## config.mk

```make
export PLATFORM = asap7
export DESIGN_NAME = mem_access_stage_flat
export DESIGN_NICKNAME = d
export VERILOG_FILES = /design/src/rtl/mem_pkg.sv /design/src/rtl/mem_access_stage_if.sv /design/src/rtl/load_store_align.sv /design/src/rtl/mem_access_stage.sv /design/src/flat_wrapper.sv
export SDC_FILE = /design/constraint.sdc
export NUM_CORES = 1
export LEC_CHECK = 0
export ABC_AREA = 1
export ABC_CLOCK_PERIOD_IN_PS = 390
export BUFFER_PORTS_ARGS = -buffer_cell BUFx2_ASAP7_75t_R
export CORE_ASPECT_RATIO = 0.8
export CORE_MARGIN = 2
export CORE_UTILIZATION = 50
export CORNER = TC
export DETAILED_ROUTE_END_ITERATION = 16
export PLACE_DENSITY = 0.81
export SYNTH_ARGS = -nofsm -noshare
export SYNTH_HDL_FRONTEND = slang
export SYNTH_SLANG_ARGS = --single-unit
```

## constraint.sdc

```tcl
# times in ps, capacitances in fF
create_clock -name clk -period 390 [get_ports clk]
set_input_delay 19.5 -clock clk [delete_from_list [all_inputs] [get_ports clk]]
set_output_delay 19.5 -clock clk [all_outputs]
set_load 1 [all_outputs]
```

## src/rtl/mem_pkg.sv

```systemverilog
// Shared definitions for the memory-access pipeline stage.
//   - StoreSrc / LoadSrc access-size encodings
//   - ResultSrc code that marks a load
//   - FSM state encoding and the bus-timeout limit
//   - is_misaligned(): alignment rule shared by the stage
package mem_pkg;

  typedef enum logic [1:0] {
    StoreWord = 2'b00,
    StoreHalf = 2'b01,
    StoreByte = 2'b10
  } store_src_e;

  typedef enum logic [2:0] {
    LoadWord  = 3'b000,
    LoadHalf  = 3'b001,
    LoadHalfU = 3'b010,
    LoadByte  = 3'b011,
    LoadByteU = 3'b100
  } load_src_e;

  localparam logic [2:0] RESULT_SRC_LOAD = 3'b001;

  typedef enum logic {
    StIdle,
    StWait
  } mem_state_e;

  localparam int unsigned TIMEOUT_MAX = 255;

  // Bytes never misalign; halves need addr[0]=0, words need addr[1:0]=0.
  function automatic logic is_misaligned(logic is_half, logic is_word, logic [1:0] addr_lo);
    return (is_half && addr_lo[0]) || (is_word && (addr_lo != 2'b00));
  endfunction

endpackage

```

## src/rtl/mem_access_stage_if.sv

```systemverilog
// Data-memory bus between the memory-access stage and the data memory.
//   master : stage side  (drives req/we/addr/be/wdata, receives ready/rdata)
//   slave  : memory side (the reverse)
interface mem_access_stage_if;

  logic        dmem_req;
  logic        dmem_we;
  logic [31:0] dmem_addr;
  logic [3:0]  dmem_be;
  logic [31:0] dmem_wdata;
  logic        dmem_ready;
  logic [31:0] dmem_rdata;

  modport master (
    output dmem_req,
    output dmem_we,
    output dmem_addr,
    output dmem_be,
    output dmem_wdata,
    input  dmem_ready,
    input  dmem_rdata
  );

  modport slave (
    input  dmem_req,
    input  dmem_we,
    input  dmem_addr,
    input  dmem_be,
    input  dmem_wdata,
    output dmem_ready,
    output dmem_rdata
  );

endinterface

```

## src/rtl/load_store_align.sv

```systemverilog
// Combinational lane steering for the memory-access stage.
// Ports:
//   addr_lo    in  2   byte offset within the word
//   is_store   in  1   current op is a store (byte enables are zero otherwise)
//   store_src  in  2   store size encoding
//   load_src   in  3   load size / signedness encoding
//   store_data in  32  raw store data
//   rdata      in  32  raw word read from memory
//   be         out 4   byte enables
//   wdata      out 32  store data replicated across lanes
//   load_data  out 32  selected lane, sign- or zero-extended
module load_store_align
  import mem_pkg::*;
(
  input  logic [1:0]  addr_lo,
  input  logic        is_store,
  input  logic [1:0]  store_src,
  input  logic [2:0]  load_src,
  input  logic [31:0] store_data,
  input  logic [31:0] rdata,
  output logic [3:0]  be,
  output logic [31:0] wdata,
  output logic [31:0] load_data
);

  logic [31:0] lane;

  always_comb begin
    be    = 4'b1111;
    wdata = store_data;
    case (store_src)
      StoreHalf: begin
        wdata = {2{store_data[15:0]}};
        be    = 4'b0011 << addr_lo;
      end
      StoreByte: begin
        wdata = {4{store_data[7:0]}};
        be    = 4'b0001 << addr_lo;
      end
      default: begin
        wdata = store_data;
        be    = 4'b1111;
      end
    endcase
    if (!is_store) begin
      be = 4'b0000;
    end
  end

  // Shift the addressed lane down to bit 0 before extension.
  always_comb begin
    lane      = rdata >> {addr_lo, 3'b000};
    load_data = lane;
    case (load_src)
      LoadHalf:  load_data = {{16{lane[15]}}, lane[15:0]};
      LoadHalfU: load_data = {16'h0000, lane[15:0]};
      LoadByte:  load_data = {{24{lane[7]}}, lane[7:0]};
      LoadByteU: load_data = {24'h000000, lane[7:0]};
      default:   load_data = lane;
    endcase
  end

endmodule

```

## src/rtl/mem_access_stage.sv

```systemverilog
// Memory-access pipeline stage: E/M pipeline register, data-memory request FSM,
// alignment checking and load/store lane formatting.
// Ports:
//   clk, rst_n                 clock, synchronous active-low reset
//   RegWriteE..LoadSrcE        execute-stage controls and data captured into E/M
//   FlushM                     load a bubble into E/M (ignored while stalled)
//   RegWriteM..PCPlus4M        registered stage outputs (RegWriteM gated by faults)
//   ReadDataM                  extended load data, valid while dmem_ready=1
//   StallMem                   freezes upstream stages while an access is pending
//   MisalignM                  misaligned memory op (never issued to memory)
//   BusErrM                    one-cycle pulse on bus timeout (only with MEM_TIMEOUT_EN)
//   dmem                       data-memory bus (master side)
// Build option: define MEM_TIMEOUT_EN to bound the WAIT state by TIMEOUT_MAX cycles.
module mem_access_stage
  import mem_pkg::*;
(
  input  logic        clk,
  input  logic        rst_n,
  input  logic        RegWriteE,
  input  logic        MemWriteE,
  input  logic [2:0]  ResultSrcE,
  input  logic [4:0]  RdE,
  input  logic [31:0] ALUResultE,
  input  logic [31:0] WriteDataE,
  input  logic [31:0] PCPlus4E,
  input  logic [1:0]  StoreSrcE,
  input  logic [2:0]  LoadSrcE,
  input  logic        FlushM,
  output logic        RegWriteM,
  output logic [2:0]  ResultSrcM,
  output logic [4:0]  RdM,
  output logic [31:0] ALUResultM,
  output logic [31:0] PCPlus4M,
  output logic [31:0] ReadDataM,
  output logic        StallMem,
  output logic        MisalignM,
`ifdef MEM_TIMEOUT_EN
  output logic        BusErrM,
`endif
  mem_access_stage_if.master dmem
);

  // E/M pipeline register
  logic        reg_write_q;
  logic        mem_write_q;
  logic [2:0]  result_src_q;
  logic [4:0]  rd_q;
  logic [31:0] alu_result_q;
  logic [31:0] write_data_q;
  logic [31:0] pc_plus4_q;
  logic [1:0]  store_src_q;
  logic [2:0]  load_src_q;

  mem_state_e  state_q;
  logic        timeout;

  logic        is_load;
  logic        is_store;
  logic        mem_op;
  logic        is_half;
  logic        is_byte;
  logic        is_word;
  logic        misalign;
  logic        access_ok;

  always_ff @(posedge clk) begin
    if (!rst_n) begin
      reg_write_q  <= 1'b0;
      mem_write_q  <= 1'b0;
      result_src_q <= 3'b000;
      rd_q         <= 5'd0;
      alu_result_q <= 32'h0;
      write_data_q <= 32'h0;
      pc_plus4_q   <= 32'h0;
      store_src_q  <= 2'b00;
      load_src_q   <= 3'b000;
    end else if (!StallMem) begin
      reg_write_q  <= FlushM ? 1'b0 : RegWriteE;
      mem_write_q  <= FlushM ? 1'b0 : MemWriteE;
      result_src_q <= FlushM ? 3'b000 : ResultSrcE;
      rd_q         <= RdE;
      alu_result_q <= ALUResultE;
      write_data_q <= WriteDataE;
      pc_plus4_q   <= PCPlus4E;
      store_src_q  <= StoreSrcE;
      load_src_q   <= LoadSrcE;
    end
  end

  // Access classification. A store takes its size from StoreSrc, a load from LoadSrc;
  // unknown encodings fall back to word.
  always_comb begin
    is_store = mem_write_q;
    is_load  = (result_src_q == RESULT_SRC_LOAD);
    mem_op   = is_store || is_load;
    if (is_store) begin
      is_half = (store_src_q == StoreHalf);
      is_byte = (store_src_q == StoreByte);
    end else begin
      is_half = (load_src_q == LoadHalf) || (load_src_q == LoadHalfU);
      is_byte = (load_src_q == LoadByte) || (load_src_q == LoadByteU);
    end
    is_word   = !is_half && !is_byte;
    misalign  = mem_op && is_misaligned(is_half, is_word, alu_result_q[1:0]);
    access_ok = mem_op && !misalign;
  end

`ifdef MEM_TIMEOUT_EN
  logic [7:0] tmo_cnt_q;

  assign timeout = (state_q == StWait) && (tmo_cnt_q == 8'(TIMEOUT_MAX)) && !dmem.dmem_ready;
  assign BusErrM = timeout;
`else
  assign timeout = 1'b0;
`endif

  // The request is decoded from the registered op, so it is stable for the whole
  // access: the E/M register holds while StallMem=1.
  always_ff @(posedge clk) begin
    if (!rst_n) begin
      state_q   <= StIdle;
`ifdef MEM_TIMEOUT_EN
      tmo_cnt_q <= 8'd0;
`endif
    end else begin
      unique case (state_q)
        StIdle: begin
          if (access_ok && !dmem.dmem_ready) begin
            state_q <= StWait;
          end
`ifdef MEM_TIMEOUT_EN
          tmo_cnt_q <= 8'd0;
`endif
        end
        StWait: begin
          if (dmem.dmem_ready || timeout) begin
            state_q <= StIdle;
`ifdef MEM_TIMEOUT_EN
            tmo_cnt_q <= 8'd0;
`endif
          end else begin
`ifdef MEM_TIMEOUT_EN
            tmo_cnt_q <= tmo_cnt_q + 8'd1;
`endif
          end
        end
        default: state_q <= StIdle;
      endcase
    end
  end

  assign dmem.dmem_req  = (state_q == StWait) || access_ok;
  assign dmem.dmem_we   = dmem.dmem_req && mem_write_q;
  assign dmem.dmem_addr = {alu_result_q[31:2], 2'b00};

  assign StallMem  = dmem.dmem_req && !dmem.dmem_ready && !timeout;
  assign MisalignM = misalign;

  assign RegWriteM  = reg_write_q && !misalign && !timeout;
  assign ResultSrcM = result_src_q;
  assign RdM        = rd_q;
  assign ALUResultM = alu_result_q;
  assign PCPlus4M   = pc_plus4_q;

  load_store_align u_align (
    .addr_lo    (alu_result_q[1:0]),
    .is_store   (is_store),
    .store_src  (store_src_q),
    .load_src   (load_src_q),
    .store_data (write_data_q),
    .rdata      (dmem.dmem_rdata),
    .be         (dmem.dmem_be),
    .wdata      (dmem.dmem_wdata),
    .load_data  (ReadDataM)
  );

endmodule

```

## src/flat_wrapper.sv

```systemverilog
// flat-port wrapper written by rule: the top's interface ports become plain ports
module mem_access_stage_flat import mem_pkg::*;
  (clk, rst_n, RegWriteE, MemWriteE, ResultSrcE, RdE, ALUResultE, WriteDataE, PCPlus4E, StoreSrcE, LoadSrcE, FlushM, RegWriteM, ResultSrcM, RdM, ALUResultM, PCPlus4M, ReadDataM, StallMem, MisalignM, dmem_dmem_req, dmem_dmem_we, dmem_dmem_addr, dmem_dmem_be, dmem_dmem_wdata, dmem_dmem_ready, dmem_dmem_rdata);
  mem_access_stage_if dmem_i ();
  input  logic clk;
  input  logic rst_n;
  input  logic RegWriteE;
  input  logic MemWriteE;
  input  logic [2:0] ResultSrcE;
  input  logic [4:0] RdE;
  input  logic [31:0] ALUResultE;
  input  logic [31:0] WriteDataE;
  input  logic [31:0] PCPlus4E;
  input  logic [1:0] StoreSrcE;
  input  logic [2:0] LoadSrcE;
  input  logic FlushM;
  output logic RegWriteM;
  output logic [2:0] ResultSrcM;
  output logic [4:0] RdM;
  output logic [31:0] ALUResultM;
  output logic [31:0] PCPlus4M;
  output logic [31:0] ReadDataM;
  output logic StallMem;
  output logic MisalignM;
  output wire logic [$bits(dmem_i.dmem_req)-1:0] dmem_dmem_req;
  output wire logic [$bits(dmem_i.dmem_we)-1:0] dmem_dmem_we;
  output wire logic [$bits(dmem_i.dmem_addr)-1:0] dmem_dmem_addr;
  output wire logic [$bits(dmem_i.dmem_be)-1:0] dmem_dmem_be;
  output wire logic [$bits(dmem_i.dmem_wdata)-1:0] dmem_dmem_wdata;
  input wire logic [$bits(dmem_i.dmem_ready)-1:0] dmem_dmem_ready;
  input wire logic [$bits(dmem_i.dmem_rdata)-1:0] dmem_dmem_rdata;
  assign dmem_dmem_req = dmem_i.dmem_req;
  assign dmem_dmem_we = dmem_i.dmem_we;
  assign dmem_dmem_addr = dmem_i.dmem_addr;
  assign dmem_dmem_be = dmem_i.dmem_be;
  assign dmem_dmem_wdata = dmem_i.dmem_wdata;
  assign dmem_i.dmem_ready = dmem_dmem_ready;
  assign dmem_i.dmem_rdata = dmem_dmem_rdata;
  mem_access_stage u_core (.clk(clk), .rst_n(rst_n), .RegWriteE(RegWriteE), .MemWriteE(MemWriteE), .ResultSrcE(ResultSrcE), .RdE(RdE), .ALUResultE(ALUResultE), .WriteDataE(WriteDataE), .PCPlus4E(PCPlus4E), .StoreSrcE(StoreSrcE), .LoadSrcE(LoadSrcE), .FlushM(FlushM), .RegWriteM(RegWriteM), .ResultSrcM(ResultSrcM), .RdM(RdM), .ALUResultM(ALUResultM), .PCPlus4M(PCPlus4M), .ReadDataM(ReadDataM), .StallMem(StallMem), .MisalignM(MisalignM), .dmem(dmem_i));
endmodule
```

==> results of run 1 <==
final timing paths:
| path | startpoint | end | slack, ps |
|---|---|---|---|
| max reg2reg | u_core.store_src_q[0] | u_core.PCPlus4M[2] | -11 |
| min | PCPlus4E[15] | u_core.PCPlus4M[15] | 8 |
| min reg2reg | u_core.PCPlus4M[11] | u_core.PCPlus4M[11] | 72 |
| max | u_core.store_src_q[0] | u_core.PCPlus4M[2] | -11 |
metal layers:
layer,global-route usage (%),share of wire [%]
M7,0,0
M6,0,0
M5,4.20,5.4
M4,5.96,15
M3,20.6,46
M2,23.5,34
power by group through the flow:
stage / clock, mW / sequential [mW] / combinational (mW)
after global placement: 0 / 0.387 / 0.340
after detailed placement: 0 / 0.387 / 0.342
after global routing: 0.201 / 0.375 / 0.448
final: 0.191 / 0.374 / 0.430
after floorplan: 0 / 0.385 / 0.262
after CTS: 0.194 / 0.373 / 0.399
per-stage QoR:
stage / utilization [%] / setup TNS [ps] / instance area [um^2]
3_3_place_gp: 59.4 / 0 / 132
5_1_grt: 72.8 / -25.4 / 161
6_report: 72.8 / -26.6 / 161
2_1_floorplan: - / 0 / 113
3_5_place_dp: 59.4 / 0 / 132
4_1_cts: 69.3 / 0 / 154
critical path, cell delays in order (launching register included):
cell      delay [ps]
DFFHQNx1          73
BUFx3             30
NAND2x2           15
NAND2x2           12
AOI21x1           17
INVx1             13
OAI21x1           15
OAI21x1           18
BUFx3             30
BUFx24            32
NAND3x1           59
AOI21x1           16
sequential cells by signal (all words and copies together), names as in the netlist:
signal,cells
u_core.store_src_q,2
u_core.reg_write_q,1
u_core.load_src_q,3
u_core.ResultSrcM,3
u_core.PCPlus4M,32
u_core.RdM,5
u_core.state_q,1
u_core.is_store,1
u_core.write_data_q,32
u_core.ALUResultM,32
layout by cell type (no fill, tap or decap), types with 15 or more instances in the layout:
cell,synthesis,routed
AO21x1,34,34
AOI21x1,124,124
BUFx2,90,659
BUFx3,11,25
DFFHQNx1,112,109
INVx1,142,138
NAND2x1,34,33
NAND3x1,111,111
NOR2x1,29,28
OA21x2,23,23
OAI21x1,128,128
OR3x1,16,15
final cells by class:
type	count	area share [%]
Inverter	146	4.07
Clock buffer	10	0.642
Tie cell	2	0.0543
Clock inverter	6	0.823
Multi-Input combinational cell	526	39.1
Sequential cell	112	20.3
Tap cell	98	1.77
Timing Repair Buffer	702	33.3
what timing repair did:
action / CTS / global route
gates resized for setup: 12 / 7
setup buffers: 6 / 10
hold buffers: 252 / 86
pin swaps: 1 / 3
endpoints found under the setup margin: 19 / 34
gates cloned: 2 / 3
hold endpoints to repair: 111 / 27
cell families (layout without fill, tap and decap cells):
family / after synthesis / count (layout) / share of synthesized area (%)
simple gates: 200 / 200 / 22.8
other cells: 1 / 2 / 0.0386
buf+inv: 268 / 864 / 15.6
flops: 112 / 112 / 28.9
xor+xnor: 1 / 1 / 0.142
compound gates: 325 / 325 / 32.5
==> flow_summary.json, run 1 <==
{
  "syn_avg_cell_area_um2": 0.125,
  "row_count": 49,
  "drv_slew": 0,
  "grt_util_all_layers_pct": 11.0,
  "grt_pass1_wl_mm": 5.18,
  "pin_count": 324,
  "grt_pass1_vias": 9489,
  "seqPwrFrac_pct": 37.6,
  "rr_worst_depth": 11,
  "max_freq_mhz": 2490,
  "dr_wl_m4_um": 527,
  "p_comb_share_pct": 43.2,
  "final_layout_size_suffix_gt1_share_pct": 51.3,
  "layoutNonFillerInstCount": 1602,
  "seqCellArea_um2": 32.7,
  "numCtsBuffers": 9,
  "wl_per_cell_um": 2.25,
  "hold_slack_ps": 7.95,
  "wl_m3_mm": 1.67,
  "slew-limit-headroom_pct": 29.9,
  "cts_tree": "done",
  "synth.largest_area_cell": "DFFHQNx1",
  "tightestPinTransition_ps": 224,
  "synth.distinct_cells": 29,
  "crit_type": "flip-flop to flip-flop",
  "cp-end-kind": "flip-flop",
  "cts.clk_slew.worst_paths_ps": 38,
  "cp.arrival_ps": 471,
  "clkPwrFrac_pct": 19.2,
  "gp_congestion": 0.569,
  "dieArea_um2": 364,
  "grt_overflow": 0,
  "root_buffer": "BUFx4",
  "netlist_top_cells_count": "INVx1 (142), OAI21x1 (128), AOI21x1 (124), DFFHQNx1 (112), NAND3x1 (111)",
  "coreArea_um2": 221,
  "min_period_ps": 401,
  "avgViaCountPerCell": 6.67,
  "insertion_delay_ps": 71,
  "grt_max_degree": 67,
  "die_w_um": 20.8,
  "drt-m2-wl_mm": 1.22,
  "drcViolationCount": 0,
  "min-delay-path-class": "input pin to flip-flop",
  "synth_flop_cell": "DFFHQNx1",
  "critPathMaxFanout": 60,
  "power_leakage_nw": 132,
  "start_util_pct": 51.1,
  "drt_iter0_drc": 286,
  "whs_path_depth": 6,
  "vias": 10689,
  "yosysMostFrequentCell": "INVx1",
  "fin_ws_ps": -11.1,
  "routed_wl_mm": 3.61,
  "cts_buffer_depth": 2,
  "cts_sinks": 112,
  "run_status": "complete, but fails checks",
  "fin_crit_sh_pct": 103,
  "powerDensity_mw_per_mm2": 6170,
  "diodes": 0,
  "setup_viol": 5,
  "finalHoldViolations": 0,
  "nets": 1646,
  "violations": "negative setup slack",
  "drtPass1Iterations": 6,
  "synth_seq_cells": 112,
  "io_buffers": 321,
  "synth_area_um2": 113,
  "area_growth_syn_to_layout_pct": 42.3,
  "syn_inst": 907,
  "pre_cts_slack_ps": 49.5,
  "antenna_left": 0,
  "total_power_uw": 994,
  "required_ps": 460,
  "ir_drop_uv": 2770,
  "ys_seq_area_share_pct": 28.9,
  "switching_power_uw": 376,
  "swShare_pct": 37.8,
  "synth_top_area_share_pct": 28.9,
  "chipHeight_um": 17.5,
  "skew_ps": 6.18,
  "dp.cells": 1227,
  "ys_warn_count": 1,
  "cap_viol_max_count": 0,
  "cellInternalPower_uw": 618,
  "cp-start-kind": "flip-flop",
  "htreeDepth": 3,
  "nFillCells": 1017,
  "multi_input_area_um2": 62.9,
  "ys_top_cells_by_area": "DFFHQNx1 (29%), NAND3x1 (16%), OAI21x1 (13%)",
  "dp_hpwl_mm": 2.30,
  "async_flop_share_pct": 0
}
(Power assumes the default switching activity.)
==> run 2: changes to the inputs <==
--- a/config.mk
+++ b/config.mk
@@ -14,6 +14,7 @@
 export CORNER = TC
 export DETAILED_ROUTE_END_ITERATION = 16
 export PLACE_DENSITY = 0.81
+export SKIP_LAST_GASP = 1
 export SYNTH_ARGS = -nofsm -noshare
 export SYNTH_HDL_FRONTEND = slang
 export SYNTH_SLANG_ARGS = --single-unit
==> run 2 against run 1 <==
- the run still ends with negative setup slack unresolved
- fmax decreased by 0.23%
- critical path depth stayed put
- flip-flop and latch count stayed put
- sequential power hardly changed
- via count is essentially flat
- combinational power about the same
- non-clock buffer count did not move
- worst hold slack about the same
- clock-buffer cell count did not move
- power is essentially flat
- critical path type unchanged
- largest power group unchanged
==> flow_summary.json, run 2 (same netlist as run 1, synthesis figures left out) <==
{
  "routed_wl_mm": 3.61,
  "gp_congestion": 0.569,
  "cp-end-kind": "flip-flop",
  "powerDensity_mw_per_mm2": 6170,
  "tightestPinTransition_ps": 224,
  "row_count": 49,
  "grt_pass1_wl_mm": 5.18,
  "cts_tree": "done",
  "slew-limit-headroom_pct": 29.9,
  "vias": 10687,
  "placed_cell_area_um2": 132,
  "cp-start-kind": "flip-flop",
  "p_comb_share_pct": 43.2,
  "cts.clk_slew.worst_paths_ps": 38,
  "ir_drop_uv": 2770,
  "final_cell_mix": "BUFx2 (659), INVx1 (138), OAI21x1 (128)",
  "drv_slew": 0,
  "dp_hpwl_mm": 2.30,
  "violations": "negative setup slack",
  "diodes": 0,
  "whs_path_depth": 6,
  "start_util_pct": 51.1,
  "die_w_um": 20.8,
  "setup.worst_path.start": "u_core.store_src_q[0]",
  "finalHoldViolations": 0,
  "rsz0062_at_grt": "true",
  "rr_worst_depth": 11,
  "run_status": "complete, but fails checks",
  "antenna_left": 0,
  "required_ps": 460,
  "cellInternalPower_uw": 618,
  "fin_crit_sh_pct": 103,
  "drt_iter0_drc": 286,
  "clkPwrFrac_pct": 19.2,
  "pin_count": 324,
  "max_freq_mhz": 2490,
  "coreArea_um2": 221,
  "swShare_pct": 37.8,
  "nFillCells": 1018,
  "min_from": "PCPlus4E[15]",
  "setup_viol": 6,
  "root_buffer": "BUFx4",
  "htreeDepth": 3,
  "skew_ps": 6.29,
  "layout_commonest_cell": "BUFx2",
  "cap_viol_max_count": 0,
  "grt_max_degree": 67,
  "timing.rr.start": "u_core.store_src_q[0]",
  "tns_ps": -31.5,
  "power_leakage_nw": 132,
  "drtPass1Iterations": 6,
  "postLayoutCellArea_um2": 161,
  "fin_ws_ps": -12.1,
  "avgViaCountPerCell": 6.67,
  "insertion_delay_ps": 71,
  "nets": 1646,
  "cts_sinks": 112,
  "chipHeight_um": 17.5,
  "numCtsBuffers": 9,
  "drcViolationCount": 0,
  "cp.arrival_ps": 472,
  "cts_buffer_depth": 2,
  "seqPwrFrac_pct": 37.6,
  "io_buffers": 321,
  "rrSetupSlack_ps": -12,
  "area_growth_syn_to_layout_pct": 42.3,
  "grt_pass1_vias": 9489,
  "crit_type": "flip-flop to flip-flop",
  "grt_overflow": 0,
  "wl_per_cell_um": 2.25,
  "switching_power_uw": 376,
  "min-delay-path-class": "input pin to flip-flop",
  "critPathMaxFanout": 60,
  "dieArea_um2": 364,
  "min_period_ps": 402,
  "final_layout_size_suffix_gt1_share_pct": 51.3,
  "grt_util_all_layers_pct": 11.0
}
-- run 2: changes by cell type in the layout (fill, tap and decap cells not counted) --
cell	before	now
BUFx6f	10	9
BUFx4f	1	2
-- run 2: cell type report --
type	count	area [um^2]	share of cell area (%)
timing repair buffer	702	53.6	33.3
tap	98	2.86	1.77
multi-input combinational	526	62.9	39.1
inverter	146	6.56	4.07
sequential	112	32.7	20.3
clock buffer	10	1.04	0.643
tie	2	0.0875	0.0543
clock inverter	6	1.33	0.824
-- run 2: path summary, 6_finish.rpt --
| path | endpoint |
|---|---|
| hold reg to reg | u_core.PCPlus4M[11] |
| setup / recovery | u_core.PCPlus4M[2] |
| hold / removal | u_core.PCPlus4M[15] |
| setup reg to reg | u_core.PCPlus4M[2] |
-- run 2: power groups by stage --
stage                     clock network [mW]  logic, mW  registers [mW]
after global placement                     0      0.340           0.387
after detailed placement                   0      0.342           0.387
after floorplan                            0      0.262           0.385
final                                  0.191      0.430           0.374
after CTS                              0.194      0.399           0.373
after global routing                   0.201      0.448           0.375
-- run 2: through the flow --
step	total power, mW	std cells	utilization, %	hold WS, ps	setup WS [ps]
after floorplan	0.646	908	-	22.4	95.2
after CTS	0.966	1503	69.3	-39.6	-1.08
after global routing	1.02	1602	72.7	4.97	-20.6
after detailed placement	0.729	1227	59.4	41.5	49.5
after global placement	0.727	1227	59.4	41.1	46.0
final	0.994	1602	72.7	7.95	-12.1
-- run 2: worst max-delay path: stages, from the launching register on --
cell,delay (ps)
DFFHQNx1,73
BUFx3,30
NAND2x2,15
NAND2x2,12
AOI21x1,17
INVx1,14
OAI21x1,16
OAI21x1,18
BUFx3,30
BUFx24,32
NAND3x1,59
AOI21x1,16
-- run 2: metal layers --
metal | vias to the layer above | GRT usage, % | wire (um)
M5 | 2 | 4.20 | 195
M1 | 4116 | - | -
M6 | 0 | 0 | 0
M4 | 180 | 5.96 | 530
M3 | 863 | 20.6 | 1670
M2 | 5526 | 23.5 | 1210
M7 | - | 0 | 0
-- run 2: repair_timing --
action / 4_1_cts / 5_1_grt
resized for setup: 11 / 7
pin swaps: 1 / 2
hold endpoints to repair: 111 / 27
setup endpoints to repair: 19 / 34
setup buffers: 6 / 10
hold buffers: 252 / 86
cloned: 2 / 3
==> run 3: changes to the inputs <==
--- a/config.mk
+++ b/config.mk
@@ -10,10 +10,11 @@
 export BUFFER_PORTS_ARGS = -buffer_cell BUFx2_ASAP7_75t_R
 export CORE_ASPECT_RATIO = 0.8
 export CORE_MARGIN = 2
-export CORE_UTILIZATION = 50
+export CORE_UTILIZATION = 52
 export CORNER = TC
 export DETAILED_ROUTE_END_ITERATION = 16
-export PLACE_DENSITY = 0.81
+export GPL_ROUTABILITY_DRIVEN = 0
+export PLACE_DENSITY = 0.83
 export SKIP_LAST_GASP = 1
 export SYNTH_ARGS = -nofsm -noshare
 export SYNTH_HDL_FRONTEND = slang
==> constraint.sdc (replaced) <==
# times in ps, capacitances in fF
create_clock -name clk -period 390 [get_ports clk]
set_input_delay 78 -clock clk [delete_from_list [all_inputs] [get_ports clk]]
set_output_delay 78 -clock clk [all_outputs]
set_load 1 [all_outputs]
==> run 3 against run 2 <==
- the flow finishes with violations (max-slew violations, negative setup slack)
- global-route usage decreased by 1.1 points
- critical path depth decreased by 3
- non-clock buffer count decreased by 336
- combinational power decreased by 17%
- utilization decreased by 8.5 points
- clock power decreased by 7%
- setup slack improved by 1.8 ps
- register-to-register slack improved by 29 ps
- via count decreased by 17%
- die area decreased by 3.0%
- sequential power about the same
- final cell count decreased by 21%
- critical endpoint is now ReadDataM[21]
==> flow_summary.json, run 3 (same netlist as run 1, synthesis figures left out) <==
{
  "run_status": "complete, but fails checks",
  "violations": "max-slew violations, negative setup slack",
  "antenna_left": 0,
  "postLayoutCellArea_um2": 137,
  "grt_util_all_layers_pct": 10.0,
  "max_freq_mhz": 2500,
  "cp-start-kind": "flip-flop",
  "multi_input_area_um2": 63.0,
  "avgViaCountPerCell": 7.05,
  "top_layer": "M5",
  "crit_type": "flip-flop to output pin",
  "critPathMaxFanout": 8,
  "utilization_pct": 64.3,
  "drt_iter0_drc": 228,
  "min_period_ps": 400,
  "slew-limit-headroom_pct": -17.7,
  "holdBufCountCts": 0,
  "routed_wl_mm": 3.02,
  "cp.arrival_ps": 322,
  "grt_pass1_wl_mm": 4.56,
  "grt_overflow": 0,
  "tightestPinTransition_ps": 377,
  "chipHeight_um": 17.2,
  "powerDensity_mw_per_mm2": 6650,
  "nFillCells": 1092,
  "tns_ps": -158,
  "cts_buffer_depth": 2,
  "total_power_uw": 909,
  "cp-end-kind": "output pin",
  "diodes": 0,
  "dp_hpwl_mm": 2.29,
  "row_count": 48,
  "grt_max_degree": 112,
  "cap_viol_max_count": 0,
  "dr_wl_m4_um": 526,
  "root_buffer": "BUFx4",
  "drtPass1Iterations": 4,
  "setup_viol": 24,
  "seqCellArea_um2": 32.7,
  "grt_pass1_vias": 8349,
  "rsz0062_at_grt": "true",
  "placed_cell_area_um2": 132,
  "cts_tree": "done",
  "pin_count": 324,
  "fin_ws_ps": -10.3,
  "fin_crit_sh_pct": 103,
  "drv_slew": 60,
  "drcViolationCount": 0,
  "io_buffers": 321,
  "required_ps": 312,
  "finalHoldViolations": 0,
  "setup.worst_path.start": "u_core.ALUResultM[0]",
  "skew_ps": 6.13,
  "start_util_pct": 53.2,
  "ir_drop_uv": 2770,
  "final_cell_mix": "BUFx2 (299), INVx1 (135), OAI21x1 (128)",
  "layout_commonest_cell": "BUFx2",
  "insertion_delay_ps": 69,
  "drt-m2-wl_mm": 1.03,
  "vias": 8921,
  "cts_sinks": 112,
  "power_leakage_nw": 110,
  "htreeDepth": 3,
  "wl_m3_mm": 1.26,
  "cts.clk_slew.worst_paths_ps": 38,
  "area_growth_syn_to_layout_pct": 20.8,
  "timing.rr.start": "u_core.load_src_q[1]",
  "coreArea_um2": 213,
  "hold_slack_ps": 17.5,
  "final_layout_size_suffix_gt1_share_pct": 37.6,
  "numCtsBuffers": 9,
  "min_from": "PCPlus4E[5]",
  "die_w_um": 20.5,
  "nets": 1312,
  "min-delay-path-class": "input pin to flip-flop",
  "dieArea_um2": 352,
  "wl_per_cell_um": 2.38
}
## run 3: cell types whose count changed in the layout (fill, tap and decap cells not counted), moves of 2 or more
cell          before  now
BUFx2            659  299
BUFx3             25   47
BUFx6f             9   14
INVx1            138  135
INVx5              0    3
BUFx4             12   10
BUFx4f             2    0
CKINVDCx5p33       2    0
## run 3: per-layer routing
metal	vias up	track usage [%]
M1	3449	-
M2	4648	21.2
M3	648	17.0
M4	176	7.31
M5	0	4.13
M6	0	0
M7	-	0
## run 3: final timing paths
check,to,slack [ps],cells after the start
max,ReadDataM[21],-10,8
min,u_core.PCPlus4M[5],17,3
max reg2reg,u_core.ALUResultM[18],17,11
min reg2reg,u_core.PCPlus4M[25],72,3
## run 3: critical path, cell delays in order (launching register included)
cell	delay [ps]
DFFHQNx2	74
AND2x2	28
AOI21x1	15
AND2x2	25
NOR3x1	21
AOI21x1	25
BUFx6f	29
OAI21x1	13
BUFx2	21
## run 3: layout make-up
class / count / area share, %
sequential: 112 / 23.9
timing repair inverter: 1 / 0.0640
inverter: 146 / 4.90
timing repair buffer: 366 / 21.6
multi-input combinational: 527 / 46.1
tie: 2 / 0.0640
tap: 96 / 2.05
clock buffer: 9 / 0.672
clock inverter: 6 / 0.597
## run 3: repair_timing
item | CTS | global route
gates cloned | 2 | 1
endpoints found under the setup margin | 44 | 44
gates resized for setup | 45 | 12
setup buffers | 15 | 4
pin swaps | 21 | 18
## run 3: per-stage QoR
stage	worst slack (ps)	cells
6_report	-10.3	1265
3_5_place_dp	31.6	1229
5_1_grt	-23.1	1265
2_1_floorplan	36.7	908
3_3_place_gp	37.0	1229
4_1_cts	-13.1	1261
## run 3: report_power, final
group / switching (mW) / internal [mW] / leakage, nW / total, mW
logic: 0.210 / 0.149 / 82.7 / 0.359
registers: 0.0105 / 0.362 / 25.6 / 0.373
clock network: 0.124 / 0.0528 / 1.90 / 0.177
